$ cat src/rtl/ropuf_meas_scheduler_if.sv
// Bundle between the RO-PUF measurement scheduler and its environment
// (key-generation control plus the RO array with its edge counters).
// master = environment side, slave = scheduler side.
interface ropuf_meas_scheduler_if #(
    parameter int N_BITS = 16,
    parameter int SEL_W  = 5,
    parameter int CNT_W  = 16
);
    logic              start;
    logic              abort;
    logic              busy;
    logic              done;
    logic              ro_en;
    logic [SEL_W-1:0]  sel_a;
    logic [SEL_W-1:0]  sel_b;
    logic              cnt_clear;
    logic              cnt_en;
    logic [CNT_W-1:0]  cnt_a;
    logic [CNT_W-1:0]  cnt_b;
    logic [N_BITS-1:0] response;
    logic [N_BITS-1:0] unstable;

    modport master (
        output start, abort, cnt_a, cnt_b,
        input  busy, done, ro_en, sel_a, sel_b, cnt_clear, cnt_en, response, unstable
    );

    modport slave (
        input  start, abort, cnt_a, cnt_b,
        output busy, done, ro_en, sel_a, sel_b, cnt_clear, cnt_en, response, unstable
    );
endinterface

$ cat src/rtl/ropuf_meas_scheduler.sv
// RO-PUF measurement scheduler: walks N_BITS RO pairs, gates the external
// edge counters for a fixed window and turns each count pair into a
// response bit plus a stability flag. All timing from one down-counter.
module ropuf_meas_scheduler #(
    parameter int N_BITS  = 16,
    parameter int SEL_W   = 5,
    parameter int CNT_W   = 16,
    parameter int SETTLE  = 8,
    parameter int WINDOW  = 1024,
    parameter int CAP_DLY = 2,
    parameter int MARGIN  = 4
) (
    input  logic                 clk,
    input  logic                 reset,
    ropuf_meas_scheduler_if.slave bus
);
    localparam int TMAX = (SETTLE > WINDOW) ? ((SETTLE > CAP_DLY) ? SETTLE : CAP_DLY)
                                            : ((WINDOW > CAP_DLY) ? WINDOW : CAP_DLY);
    localparam int TMR_W = $clog2(TMAX + 1);
    localparam int IDX_W = (N_BITS > 1) ? $clog2(N_BITS) : 1;
    localparam logic [CNT_W:0] MARGIN_V = (CNT_W+1)'(MARGIN);

    typedef enum logic [2:0] {
        S_IDLE, S_SETUP, S_SETTLE, S_COUNT, S_HOLD, S_CAPTURE, S_DONE
    } state_t;

    state_t            state, state_nxt;
    logic [TMR_W-1:0]  timer, timer_ld;
    logic              tmr_zero;
    logic [IDX_W-1:0]  bit_idx, idx_inc;
    logic              last_bit;
    logic [SEL_W-1:0]  sel_a_q, sel_b_q;
    logic [N_BITS-1:0] resp_q, unst_q;
    logic [CNT_W:0]    diff, diff_abs;
    logic              a_gt_b, too_close;

    assign tmr_zero = (timer == '0);
    assign idx_inc  = bit_idx + 1'b1;
    assign last_bit = (bit_idx == IDX_W'(N_BITS - 1));

    // Count comparison: widened difference, magnitude checked against MARGIN.
    assign diff      = {1'b0, bus.cnt_a} - {1'b0, bus.cnt_b};
    assign diff_abs  = diff[CNT_W] ? (~diff + 1'b1) : diff;
    assign too_close = (diff_abs < MARGIN_V);
    assign a_gt_b    = (bus.cnt_a > bus.cnt_b);

    // Timer reload value for the state being entered; stages are 1-based counts.
    always_comb begin
        timer_ld = '0;
        case (state_nxt)
            S_SETTLE: timer_ld = TMR_W'(SETTLE - 1);
            S_COUNT:  timer_ld = TMR_W'(WINDOW - 1);
            S_HOLD:   timer_ld = TMR_W'(CAP_DLY - 1);
            default:  timer_ld = '0;
        endcase
    end

    // State register and shared down-counter (reloaded on every state change).
    always_ff @(posedge clk) begin
        if (reset) begin
            state <= S_IDLE;
            timer <= '0;
        end else begin
            state <= state_nxt;
            if (state_nxt != state)
                timer <= timer_ld;
            else if (!tmr_zero)
                timer <= timer - 1'b1;
        end
    end

    // Next-state logic; abort overrides everything outside IDLE.
    always_comb begin
        state_nxt = state;
        case (state)
            S_IDLE:    if (bus.start && !bus.abort) state_nxt = S_SETUP;
            S_SETUP:   state_nxt = S_SETTLE;
            S_SETTLE:  if (tmr_zero) state_nxt = S_COUNT;
            S_COUNT:   if (tmr_zero) state_nxt = S_HOLD;
            S_HOLD:    if (tmr_zero) state_nxt = S_CAPTURE;
            S_CAPTURE: state_nxt = last_bit ? S_DONE : S_SETUP;
            S_DONE:    state_nxt = S_IDLE;
            default:   state_nxt = S_IDLE;
        endcase
        if (bus.abort && state != S_IDLE)
            state_nxt = S_IDLE;
    end

    // Moore control outputs decoded from the current state.
    always_comb begin
        bus.busy      = 1'b0;
        bus.done      = 1'b0;
        bus.ro_en     = 1'b0;
        bus.cnt_clear = 1'b0;
        bus.cnt_en    = 1'b0;
        case (state)
            S_SETUP: begin
                bus.busy      = 1'b1;
                bus.ro_en     = 1'b1;
                bus.cnt_clear = 1'b1;
            end
            S_SETTLE, S_HOLD, S_CAPTURE: begin
                bus.busy  = 1'b1;
                bus.ro_en = 1'b1;
            end
            S_COUNT: begin
                bus.busy   = 1'b1;
                bus.ro_en  = 1'b1;
                bus.cnt_en = 1'b1;
            end
            S_DONE:  bus.done = 1'b1;
            default: ;
        endcase
    end

    // Pair index, selects and result registers; selects are loaded as SETUP
    // is entered so they are valid during SETUP and hold afterwards.
    always_ff @(posedge clk) begin
        if (reset) begin
            bit_idx <= '0;
            sel_a_q <= '0;
            sel_b_q <= '0;
            resp_q  <= '0;
            unst_q  <= '0;
        end else begin
            if (state == S_IDLE && state_nxt == S_SETUP) begin
                bit_idx <= '0;
                resp_q  <= '0;
                unst_q  <= '0;
                sel_a_q <= SEL_W'(0);
                sel_b_q <= SEL_W'(1);
            end
            if (state == S_CAPTURE) begin
                resp_q[bit_idx] <= a_gt_b;
                unst_q[bit_idx] <= too_close;
                if (state_nxt == S_SETUP) begin
                    bit_idx <= idx_inc;
                    sel_a_q <= SEL_W'({idx_inc, 1'b0});
                    sel_b_q <= SEL_W'({idx_inc, 1'b1});
                end
            end
        end
    end

    assign bus.sel_a    = sel_a_q;
    assign bus.sel_b    = sel_b_q;
    assign bus.response = resp_q;
    assign bus.unstable = unst_q;
endmodule

$ cat src/flat_wrapper.sv
// flat-port wrapper written by rule: the top's interface ports become plain ports
module ropuf_meas_scheduler_flat 
#(
    parameter int N_BITS  = 16,
    parameter int SEL_W   = 5,
    parameter int CNT_W   = 16,
    parameter int SETTLE  = 8,
    parameter int WINDOW  = 1024,
    parameter int CAP_DLY = 2,
    parameter int MARGIN  = 4
)
  (clk, reset, bus_start, bus_abort, bus_cnt_a, bus_cnt_b, bus_busy, bus_done, bus_ro_en, bus_sel_a, bus_sel_b, bus_cnt_clear, bus_cnt_en, bus_response, bus_unstable);
  ropuf_meas_scheduler_if #(.N_BITS(N_BITS), .SEL_W(SEL_W), .CNT_W(CNT_W)) bus_i ();
  input  logic clk;
  input  logic reset;
  input wire logic [$bits(bus_i.start)-1:0] bus_start;
  input wire logic [$bits(bus_i.abort)-1:0] bus_abort;
  input wire logic [$bits(bus_i.cnt_a)-1:0] bus_cnt_a;
  input wire logic [$bits(bus_i.cnt_b)-1:0] bus_cnt_b;
  output wire logic [$bits(bus_i.busy)-1:0] bus_busy;
  output wire logic [$bits(bus_i.done)-1:0] bus_done;
  output wire logic [$bits(bus_i.ro_en)-1:0] bus_ro_en;
  output wire logic [$bits(bus_i.sel_a)-1:0] bus_sel_a;
  output wire logic [$bits(bus_i.sel_b)-1:0] bus_sel_b;
  output wire logic [$bits(bus_i.cnt_clear)-1:0] bus_cnt_clear;
  output wire logic [$bits(bus_i.cnt_en)-1:0] bus_cnt_en;
  output wire logic [$bits(bus_i.response)-1:0] bus_response;
  output wire logic [$bits(bus_i.unstable)-1:0] bus_unstable;
  assign bus_i.start = bus_start;
  assign bus_i.abort = bus_abort;
  assign bus_i.cnt_a = bus_cnt_a;
  assign bus_i.cnt_b = bus_cnt_b;
  assign bus_busy = bus_i.busy;
  assign bus_done = bus_i.done;
  assign bus_ro_en = bus_i.ro_en;
  assign bus_sel_a = bus_i.sel_a;
  assign bus_sel_b = bus_i.sel_b;
  assign bus_cnt_clear = bus_i.cnt_clear;
  assign bus_cnt_en = bus_i.cnt_en;
  assign bus_response = bus_i.response;
  assign bus_unstable = bus_i.unstable;
  ropuf_meas_scheduler #(.N_BITS(N_BITS), .SEL_W(SEL_W), .CNT_W(CNT_W), .SETTLE(SETTLE), .WINDOW(WINDOW), .CAP_DLY(CAP_DLY), .MARGIN(MARGIN)) u_core (.clk(clk), .reset(reset), .bus(bus_i));
endmodule
$ cat config.mk
export PLATFORM = asap7
export DESIGN_NAME = ropuf_meas_scheduler_flat
export DESIGN_NICKNAME = d
export VERILOG_FILES = /design/src/rtl/ropuf_meas_scheduler_if.sv /design/src/rtl/ropuf_meas_scheduler.sv /design/src/flat_wrapper.sv
export SDC_FILE = /design/constraint.sdc
export NUM_CORES = 1
export LEC_CHECK = 0
export ABC_CLOCK_PERIOD_IN_PS = 264
export BUFFER_PORTS_ARGS = -buffer_cell BUFx3_ASAP7_75t_R
export CAP_MARGIN = 20
export CORE_MARGIN = 0.75
export CORE_UTILIZATION = 40
export CORNER = BC
export DETAILED_ROUTE_END_ITERATION = 10
export PLACE_DENSITY = 0.74
export REMOVE_ABC_BUFFERS = 1
export SLEW_MARGIN = 25
export SYNTH_ARGS = -nofsm -noshare
export SYNTH_HDL_FRONTEND = slang
export SYNTH_SLANG_ARGS = --single-unit
$ cat constraint.sdc
# times in ps, capacitances in fF
create_clock -name clk -period 264 [get_ports clk]
set_clock_uncertainty 5 [all_clocks]
set_input_delay 13.2 -clock clk [delete_from_list [all_inputs] [get_ports clk]]
set_output_delay 13.2 -clock clk [all_outputs]
set_load 0.5 [all_outputs]
Word level (Yosys, flattened, before mapping)
Index checks and enable logic that the tools add are counted.
{ "classes": {"eq_ne": 13, "n_lt_le_gt_ge": 4, "reduce_logical": 9, "n_bitwise": 1, "mux": 34, "n_addsub": 4} }
{ "op_table": {"columns": ["op", "n"], "rows": [
  ["$mux W16", 6],
  ["$bwmux W16", 2],
  ["$mux W5", 6],
  ["$pmux W10 S3", 1],
  ["$mux W11", 2],
  ["$mux W3", 6],
  ["$pmux W3 S6", 1],
  ["$add A17 B1 Y17 const B", 1],
  ["$lt A17 B3 Y1 const B", 1],
  ["$mux W17", 1],
  ["$not A17 Y17", 1],
  ["$sub A16 B16 Y17", 1],
  ["$gt A16 B16 Y1", 1],
  ["$eq A3 B2 Y1 const B", 4],
  ["$eq A3 B3 Y1 const B", 4],
  ["$mux W4", 3],
  ["$logic_not A11 Y1", 1],
  ["$sub A11 B1 Y11 const B", 1],
  ["$eq A3 B1 Y1 const B", 2],
  ["$lt A4 B5 Y1 const B", 1],
  ["$mux W1", 5],
  ["$reduce_or A5 Y1", 1],
  ["$add A4 B1 Y4 const B", 1],
  ["$demux W1 S4", 1],
  ["8 further kinds", 11]
]} }
{ "totals": {"ff_bits": 60, "elab_cells": 72, "output_inout_bits": 47, "inputBits": 36} }

Longest topological paths before layout
Gate-level depths: netlist of run 1.
{ "logic_depth": {"depth_word": 11, "depth_mapped": 13, "mapped_depth_nobuf": 10} }

Worst setup path before layout of run 1
No wires, ideal clock.
{ "synth_path": {"path_type": "register to register", "startpoint": "register u_core.timer[0]", "endpoint": "register u_core.bit_idx[0]", "arrival_ps": 281.2, "n_path_buf": 0, "stages_incl_launch_ff": 11, "setup_time_ps": 15.0, "required_time_ps": 244.0, "slack_ps": -37.2, "period_less_slack_ps": 301.2, "cell_sequence": "DFFHQNx1 -> AND5x2 -> AND4x2 -> AND4x2 -> AND5x2 -> OR3x2 -> AOI21x1 -> OR3x2 -> NOR2x2 -> AND3x1 -> OR2x2"} }
{ "synth_via": {"elab_chain_cells": 9, "elab_cells_between_ends": 11, "classes_between": "eq/ne (1); mux (8); reduce/logical (2)"} }
{ "synth_lines": {"columns": ["element", "line", "source"], "rows": [
  ["start, declared", "ropuf_meas_scheduler.sv:28", "logic [TMR_W-1:0] timer, timer_ld;"],
  ["start signal, assigned", "ropuf_meas_scheduler.sv:66", "timer <= timer_ld;"],
  ["start signal, assigned", "ropuf_meas_scheduler.sv:68", "timer <= timer - 1'b1;"],
  ["$logic_not A11 Y1 (*)", "ropuf_meas_scheduler.sv:37", "assign tmr_zero = (timer == '0);"],
  ["$mux W3, on equally long branches", "ropuf_meas_scheduler.sv:80, ropuf_meas_scheduler.sv:78, ropuf_meas_scheduler.sv:79", null],
  ["$pmux W3 S6 (*)", "ropuf_meas_scheduler.sv:75", "case (state)"],
  ["$mux W3 (*)", "ropuf_meas_scheduler.sv:85", "if (bus.abort && state != S_IDLE)"],
  ["$eq A3 B1 Y1 (*)", "ropuf_meas_scheduler.sv:126, ropuf_meas_scheduler.sv:136", null],
  ["$logic_and A1 B1 Y1", "ropuf_meas_scheduler.sv:126", "if (state == S_IDLE && state_nxt == S_SETUP) begin"],
  ["$mux W4", "ropuf_meas_scheduler.sv:126", null],
  ["$mux W4", "ropuf_meas_scheduler.sv:136", "if (state_nxt == S_SETUP) begin"],
  ["$mux W4 (*)", "ropuf_meas_scheduler.sv:133", "if (state == S_CAPTURE) begin"],
  ["end signal, assigned", "ropuf_meas_scheduler.sv:137", "bit_idx <= idx_inc;"],
  ["end, declared", "ropuf_meas_scheduler.sv:30", "logic [IDX_W-1:0] bit_idx, idx_inc;"]
]} }
Mark *: on every way between the ends. The rest lies on a longest branch, timed or not.
A chain may end at the register's enable or synchronous reset.

Worst setup path after layout of run 1
{ "layout_path": {"startpoint": "register u_core.timer[0]", "endpoint": "register u_core.sel_a_q[1] (netlist: u_core.bus.sel_a[1])"} }
{ "layout_via": {"elab_chain_cells": 9, "elab_cells_between_ends": 11, "classes_between": "eq/ne (1); mux (8); reduce/logical (2)"} }
{ "layout_lines": {"columns": ["element", "line", "source"], "rows": [
  ["$logic_not A11 Y1 (*)", "ropuf_meas_scheduler.sv:37", null],
  ["$mux W3, on equally long branches", "ropuf_meas_scheduler.sv:80, ropuf_meas_scheduler.sv:78, ropuf_meas_scheduler.sv:79", null],
  ["$pmux W3 S6 (*)", "ropuf_meas_scheduler.sv:75", null],
  ["$mux W3 (*)", "ropuf_meas_scheduler.sv:85", null],
  ["$eq A3 B1 Y1 (*)", "ropuf_meas_scheduler.sv:126, ropuf_meas_scheduler.sv:136", null],
  ["$logic_and A1 B1 Y1", "ropuf_meas_scheduler.sv:126", null],
  ["$mux W5", "ropuf_meas_scheduler.sv:126", null],
  ["$mux W5", "ropuf_meas_scheduler.sv:136", null],
  ["$mux W5 (*)", "ropuf_meas_scheduler.sv:133", null],
  ["end signal, assigned", "ropuf_meas_scheduler.sv:138", "sel_a_q <= SEL_W'({idx_inc, 1'b0});"],
  ["end, declared", "ropuf_meas_scheduler.sv:32", "logic [SEL_W-1:0] sel_a_q, sel_b_q;"]
]} }
Marked as above.

==> results of run 1 <==
## power breakdown
group	internal (mW)	switching, mW	leakage, nW	total [mW]
sequential	0.389	0.0204	9.86	0.410
combinational	0.357	0.261	50.7	0.617
clock	0.132	0.120	1.18	0.252
## metrics by stage
step           setup TNS (ps)   util
6_report                 -312  0.500
5_1_grt                  -452  0.500
4_1_cts                  -266  0.498
3_5_place_dp             -724  0.486
3_3_place_gp             -586  0.486
2_1_floorplan           -1372      -
## per-layer routing
metal | share of wire | track usage | routed length [µm] | vias up
M1 | - | - | - | 2334
M2 | 0.38 | 0.171 | 559 | 3078
M3 | 0.52 | 0.176 | 760 | 272
M4 | 0.075 | 0.0170 | 110 | 47
M5 | 0.020 | 0.0196 | 29 | 0
M6 | 0 | 0 | 0 | 0
M7 | 0 | 0 | 0 | -
## synthesized netlist by cell type (all sizes together)
library cell,n
OA21,39
AOI221,2
OAI21,7
AO21,34
OR4,8
XNOR2,28
AND5,6
MAJ,10
OR2,23
OA31,4
NOR2,43
OA211,7
BUF,30
AOI211,1
AOI21,11
AND3,43
OA22,1
AND2,39
AO31,21
OR3,33
AO22,1
AO221,8
AO32,7
DFFHQN,60
OR5,2
NOR3,3
INV,91
NAND3,1
NAND2,19
XOR2,7
AND4,9
## critical path, delay by kind of cell, from the launching register on
family | cells | cell delay, ps
flops | 1 | 42
compound gates | 2 | 30
buf+inv | 2 | 24
simple gates | 7 | 171
## flip-flops by register name, indices dropped and copies added, names as in the netlist
register	cells
u_core.bus.response	16
u_core.bit_idx	4
u_core.bus.sel_a	5
u_core.bus.unstable	16
u_core.timer	11
u_core.state	3
u_core.bus.sel_b	5
## cell type report
type,instances,area [µm²]
Timing Repair Buffer,169,15.4
Multi-Input combinational cell,417,46.8
Clock buffer,14,1.49
Fill cell,892,88.2
Sequential cell,60,17.5
Tap cell,98,2.86
Clock inverter,1,0.0729
Inverter,91,4.10
## worst max path at each step
| stage | cells after the start | slack, ps | endpoint |
|---|---|---|---|
| after floorplan | 10 | -48 | u_core.bit_idx[0]$_SDFF_PP0_ |
| after global placement | 10 | -20 | u_core.bus.sel_a[1]$_SDFF_PP0_ |
| after detailed placement | 10 | -25 | u_core.bus.sel_a[1]$_SDFF_PP0_ |
| after CTS | 11 | -17 | u_core.bus.sel_a[1]$_SDFF_PP0_ |
| after global routing | 11 | -24 | u_core.bit_idx[0]$_SDFF_PP0_ |
| final | 11 | -18 | u_core.bus.sel_a[1]$_SDFF_PP0_ |
## timing repair
item / 4_1_cts / 5_1_grt
pin swaps: 10 / 2
endpoints found under the setup margin: 23 / 24
resized for setup: 3 / 2
hold endpoints to repair: 8 / 0
setup buffers: 3 / 2
hold buffers: 4 / 0
## cells by family after synthesis
family / after synthesis
and+or+nand+nor: 229
AOI/OAI and AO/OA: 143
buffers and inverters: 121
DFF: 60
xor gates and xnor gates: 35
adders and majority gates: 10
==> flow_summary.ini, run 1 <==
[placement]
dpl_cell_area_um2 = 85.7
place_ws_ps = -25.1
dp.cells = 826
port-buffer-count = 82
gp_congestion = 0.570
post-dp-hpwl_um = 1180

[job]
drv_cap = 0

[worst_setup_path]
r2r.worst_path.cells = 11
end_kind = flop
ff2ff_setup_slack_ps = -18
timing.rr.start = u_core.timer[0]$_SDFFE_PP0P_
r2r-end = u_core.bus.sel_a[1]$_SDFF_PP0_
timing_worst_setup_path_type = flop to flop
cp_max_fo = 5
crit_path_start_kind = flop
critPathMaxStageDelay_ps = 42
crit_path_cell_trace = AND5x2 > AND4x2 > AND4x2 > BUFx3 > AO21x1 > AO21x1 > INVx1 > OR3x2 > NOR2x2 > AND3x1 > OR2x2
critical_path.startpoint = u_core.timer[0]$_SDFFE_PP0P_
slowest_stage = DFFHQNx1
critPathRequiredTime_ps = 297
cp.arrival_ps = 315

[worst_hold_path]
holdPathEnd = u_core.state[2]$_SDFF_PP0_
holdPathStages = 5
min_from = bus_abort
hold_class = input pin to flop

[synth]
syn_area_um2 = 71.3
synth_warnings = 1
yosysTopAreaCell = DFFHQNx1
synth-simple-area-share = 0.299
postSynthCellCount = 598
synth.top_cell.area_share = 0.245
synth_compound_area_frac = 0.261
synth_xor_area_frac = 0.0790
synth_cell_types = 43
synth_comb_area_leader = simple AND/OR/NAND/NOR gates
synth_area_leaders = DFFHQNx1, AO31x2, XNOR2x2, OA21x2, AND3x1
ys_seq_area_frac = 0.245
ys_seq_elements = 60
post_synth.cell_area_avg_um2 = 0.119
synth_fa_ha_area_frac = 0.0184

[clock_tree]
cts_buffers = 9
path_clk_slew_ps = 15
clock-sinks = 60
clk_path_buf_depth = 2
cts_tree = built
cts-root-buf = BUFx4
clk_latency_ps = 45
htreeDepth = 3

[cells_and_area]
finalInstanceArea_um2 = 88.2
drive_gt1_frac = 0.513
final_cell_mix = BUFx3, INVx1, DFFHQNx1, AND3x1, NOR2x1
instances_no_fill = 850
n_antenna_cell = 0
final_common_cell = BUFx3
nNetsFinal = 784
area_growth_pct = 23.8

[floorplan]
die_width_um = 14.8
start_util = 0.404
core_um2 = 176
io_pins = 83
die_height_um = 14.8
die-area_um2 = 220
rows = 49

[routing]
wire_per_inst_um = 1.72
dr.pass1.iters = 4
ant_nets = 0
drc = 0
via_per_inst = 6.74
vias = 5731
totalWireLength_um = 1460
drtIter0Drc = 141

[sta]
drv_slew = 0
hold_viol = 0
rsz0062_at_grt = true
setup_violations = 24
worst_slew_pin_slew_ps = 86.4
hold_ws_ps = 6.67
fin_crit_sh = 1.07
period_minus_slack_ps = 282
setup_ws_ps = -18.3
max_slew_margin = 0.730
clock.fmax_mhz = 3540

[grt]
gr-total-overflow = 0
grt_max_degree = 19
grt_pass1_wl_um = 2390
grt_pass1_vias = 5478
grtUsageTotal = 0.0800

[pwr]
powerDensity_nw_per_um2 = 14500
p_total_mw = 1.28
leakage_nw = 61.7
vdd_drop_max_v = 0.00580

[run_status]
failed_checks = setup timing
outcome = finished, violations left
Note: power is estimated with default switching activity, not from simulation.
==> run 2: changes to the inputs <==
--- a/config.mk
+++ b/config.mk
@@ -9,11 +9,12 @@
 export BUFFER_PORTS_ARGS = -buffer_cell BUFx3_ASAP7_75t_R
 export CAP_MARGIN = 20
 export CORE_MARGIN = 0.75
-export CORE_UTILIZATION = 40
+export CORE_UTILIZATION = 30
 export CORNER = BC
 export DETAILED_ROUTE_END_ITERATION = 10
-export PLACE_DENSITY = 0.74
+export PLACE_DENSITY = 0.62
 export REMOVE_ABC_BUFFERS = 1
+export SETUP_SLACK_MARGIN = 40.0
 export SLEW_MARGIN = 25
 export SYNTH_ARGS = -nofsm -noshare
 export SYNTH_HDL_FRONTEND = slang
==> run 2 against run 1 <==
The flow still finishes with violations (setup timing). Register-to-register slack worse by 4 ps. Via count down 3.9%. Clock-buffer cell count unchanged. Fmax down 1.5%. Final cell count up 2.8%. Power up 2.3%. Routed wire length down 2.1%. Critical path depth down 1. Critical path type unchanged.
==> flow_summary.ini, run 2 (synthesis gave the netlist of run 1 again) <==
[grt]
gr-total-overflow = 0
grt_pass1_vias = 5379
grt_max_degree = 24
grt_pass1_wl_um = 2380
grtUsageTotal = 0.0629

[worst_setup_path]
crit_path_end = u_core.bit_idx[3]$_SDFF_PP0_
timing.rr.start = u_core.timer[0]$_SDFFE_PP0P_
ff2ff_setup_slack_ps = -23
critPathRequiredTime_ps = 296
crit_path_start_kind = flop
r2r-end = u_core.bit_idx[3]$_SDFF_PP0_
end_kind = flop
cp_max_fo = 5
r2r.worst_path.cells = 10
critical_path.startpoint = u_core.timer[0]$_SDFFE_PP0P_
cp.arrival_ps = 319
timing_worst_setup_path_type = flop to flop

[routing]
wire_per_inst_um = 1.63
via_per_inst = 6.30
ant_nets = 0
drtIter0Drc = 102
m2_length_um = 612
drc = 0
totalWireLength_um = 1430
wl_m3_um = 670
wl_m4_um = 114
dr.pass1.iters = 4
vias = 5505

[floorplan]
die_width_um = 16.9
die_height_um = 16.9
core_um2 = 233
io_pins = 83
die-area_um2 = 286
start_util = 0.306
rows = 56

[clock_tree]
cts-root-buf = BUFx4
cts_tree = built
cts_buffers = 9
clock-sinks = 60
path_clk_slew_ps = 15
clk_path_buf_depth = 2
htreeDepth = 3
clk_latency_ps = 45

[sta]
max_slew_margin = 0.715
rsz0062_at_grt = true
clock.fmax_mhz = 3490
setup_ws_ps = -22.7
setup_violations = 24
fin_crit_sh = 1.09
hold_viol = 0
drv_slew = 0
hold_ws_ps = 4.14
period_minus_slack_ps = 287
worst_slew_pin_slew_ps = 91.1

[cells_and_area]
fillers = 1164
nNetsFinal = 794
n_antenna_cell = 0
area_growth_pct = 26.0
instances_no_fill = 874
drive_gt1_frac = 0.522
final_common_cell = BUFx3
final_cell_mix = BUFx3, INVx1, DFFHQNx1, AND3x1, NOR2x1

[pwr]
internal_power_mw = 0.903
pwr-share-clk = 0.193
comb_power_share = 0.495
switchingPower_mw = 0.404
switching_share = 0.309
vdd_drop_max_v = 0.00807
seq_power_share = 0.312
leakage_nw = 62.9
powerDensity_nw_per_um2 = 14600

[placement]
post-dp-hpwl_um = 1160
port-buffer-count = 82
gp_congestion = 0.530
dp.cells = 849

[run_status]
outcome = finished, violations left
failed_checks = setup timing

[job]
drv_cap = 0

[worst_hold_path]
hold_class = input pin to flop
run 2: how the worst min path moves through the flow:
stage                                    from                             end  slack [ps]  cells past startpoint
6_report                            bus_abort      u_core.state[0]$_SDFF_PP0_           4                      5
2_1_floorplan                           reset  u_core.bus.sel_b[0]$_SDFF_PP0_           3                      1
5_1_grt                             bus_abort      u_core.state[0]$_SDFF_PP0_           4                      5
3_5_place_dp   u_core.bus.sel_b[0]$_SDFF_PP0_  u_core.bus.sel_b[0]$_SDFF_PP0_          33                      1
3_3_place_gp   u_core.bus.sel_b[0]$_SDFF_PP0_  u_core.bus.sel_b[0]$_SDFF_PP0_          32                      1
4_1_cts                             bus_abort      u_core.state[0]$_SDFF_PP0_           1                      5
run 2: final cells by class:
class | instances | area [µm²] | share of cell area
Sequential cell | 60 | 17.5 | 0.195
Inverter | 91 | 4.11 | 0.0458
Clock inverter | 1 | 0.0729 | 0.000812
Multi-Input combinational cell | 417 | 47.0 | 0.524
Tap cell | 112 | 3.27 | 0.0364
Timing Repair Buffer | 179 | 16.3 | 0.182
Clock buffer | 14 | 1.49 | 0.0166
run 2: power by group through the flow:
stage	clock [mW]	sequential, mW	combinational [mW]
6_report	0.252	0.408	0.647
4_1_cts	0.256	0.408	0.641
5_1_grt	0.266	0.410	0.675
3_3_place_gp	0	0.420	0.614
3_5_place_dp	0	0.420	0.614
2_1_floorplan	0	0.433	0.436
run 2: worst max-delay path, cell delays in order (launching register included):
cell and delay, ps:
DFFHQNx1 43, AND5x2 32, AND4x2 29, AND4x2 32, AND5x1 29, OR3x2 14
AOI21x1 8, OR3x2 31, NOR2x2 14, AND3x1 24, AO21x2 15
run 2: metal layers:
layer / track usage / up-vias / share of wire
M7: 0 / - / 0
M6: 0 / 0 / 0
M5: 0.0144 / 0 / 0.020
M4: 0.0166 / 43 / 0.080
M3: 0.125 / 218 / 0.47
M2: 0.149 / 2890 / 0.43
M1: - / 2354 / -
run 2: repair_timing:
action                                  CTS  global route
hold buffers                              1             0
hold endpoints to repair                  2             0
endpoints found under the setup margin   42            43
pin swaps                                33             3
resized for setup                        10             5
setup buffers                             6             2
cloned                                    1             0
run 2: stage by stage:
step                total power [mW]  utilization  cell area (µm²)  setup TNS, ps  setup slack [ps]
floorplan                      0.869            -             68.4          -1372             -48.0
global placement                1.03        0.373             86.9           -562             -21.8
detailed placement              1.03        0.373             86.9           -625             -24.7
CTS                             1.31        0.384             89.4           -336             -20.2
global route                    1.35        0.386             89.8           -549             -28.3
finish                          1.31        0.386             89.8           -383             -22.7
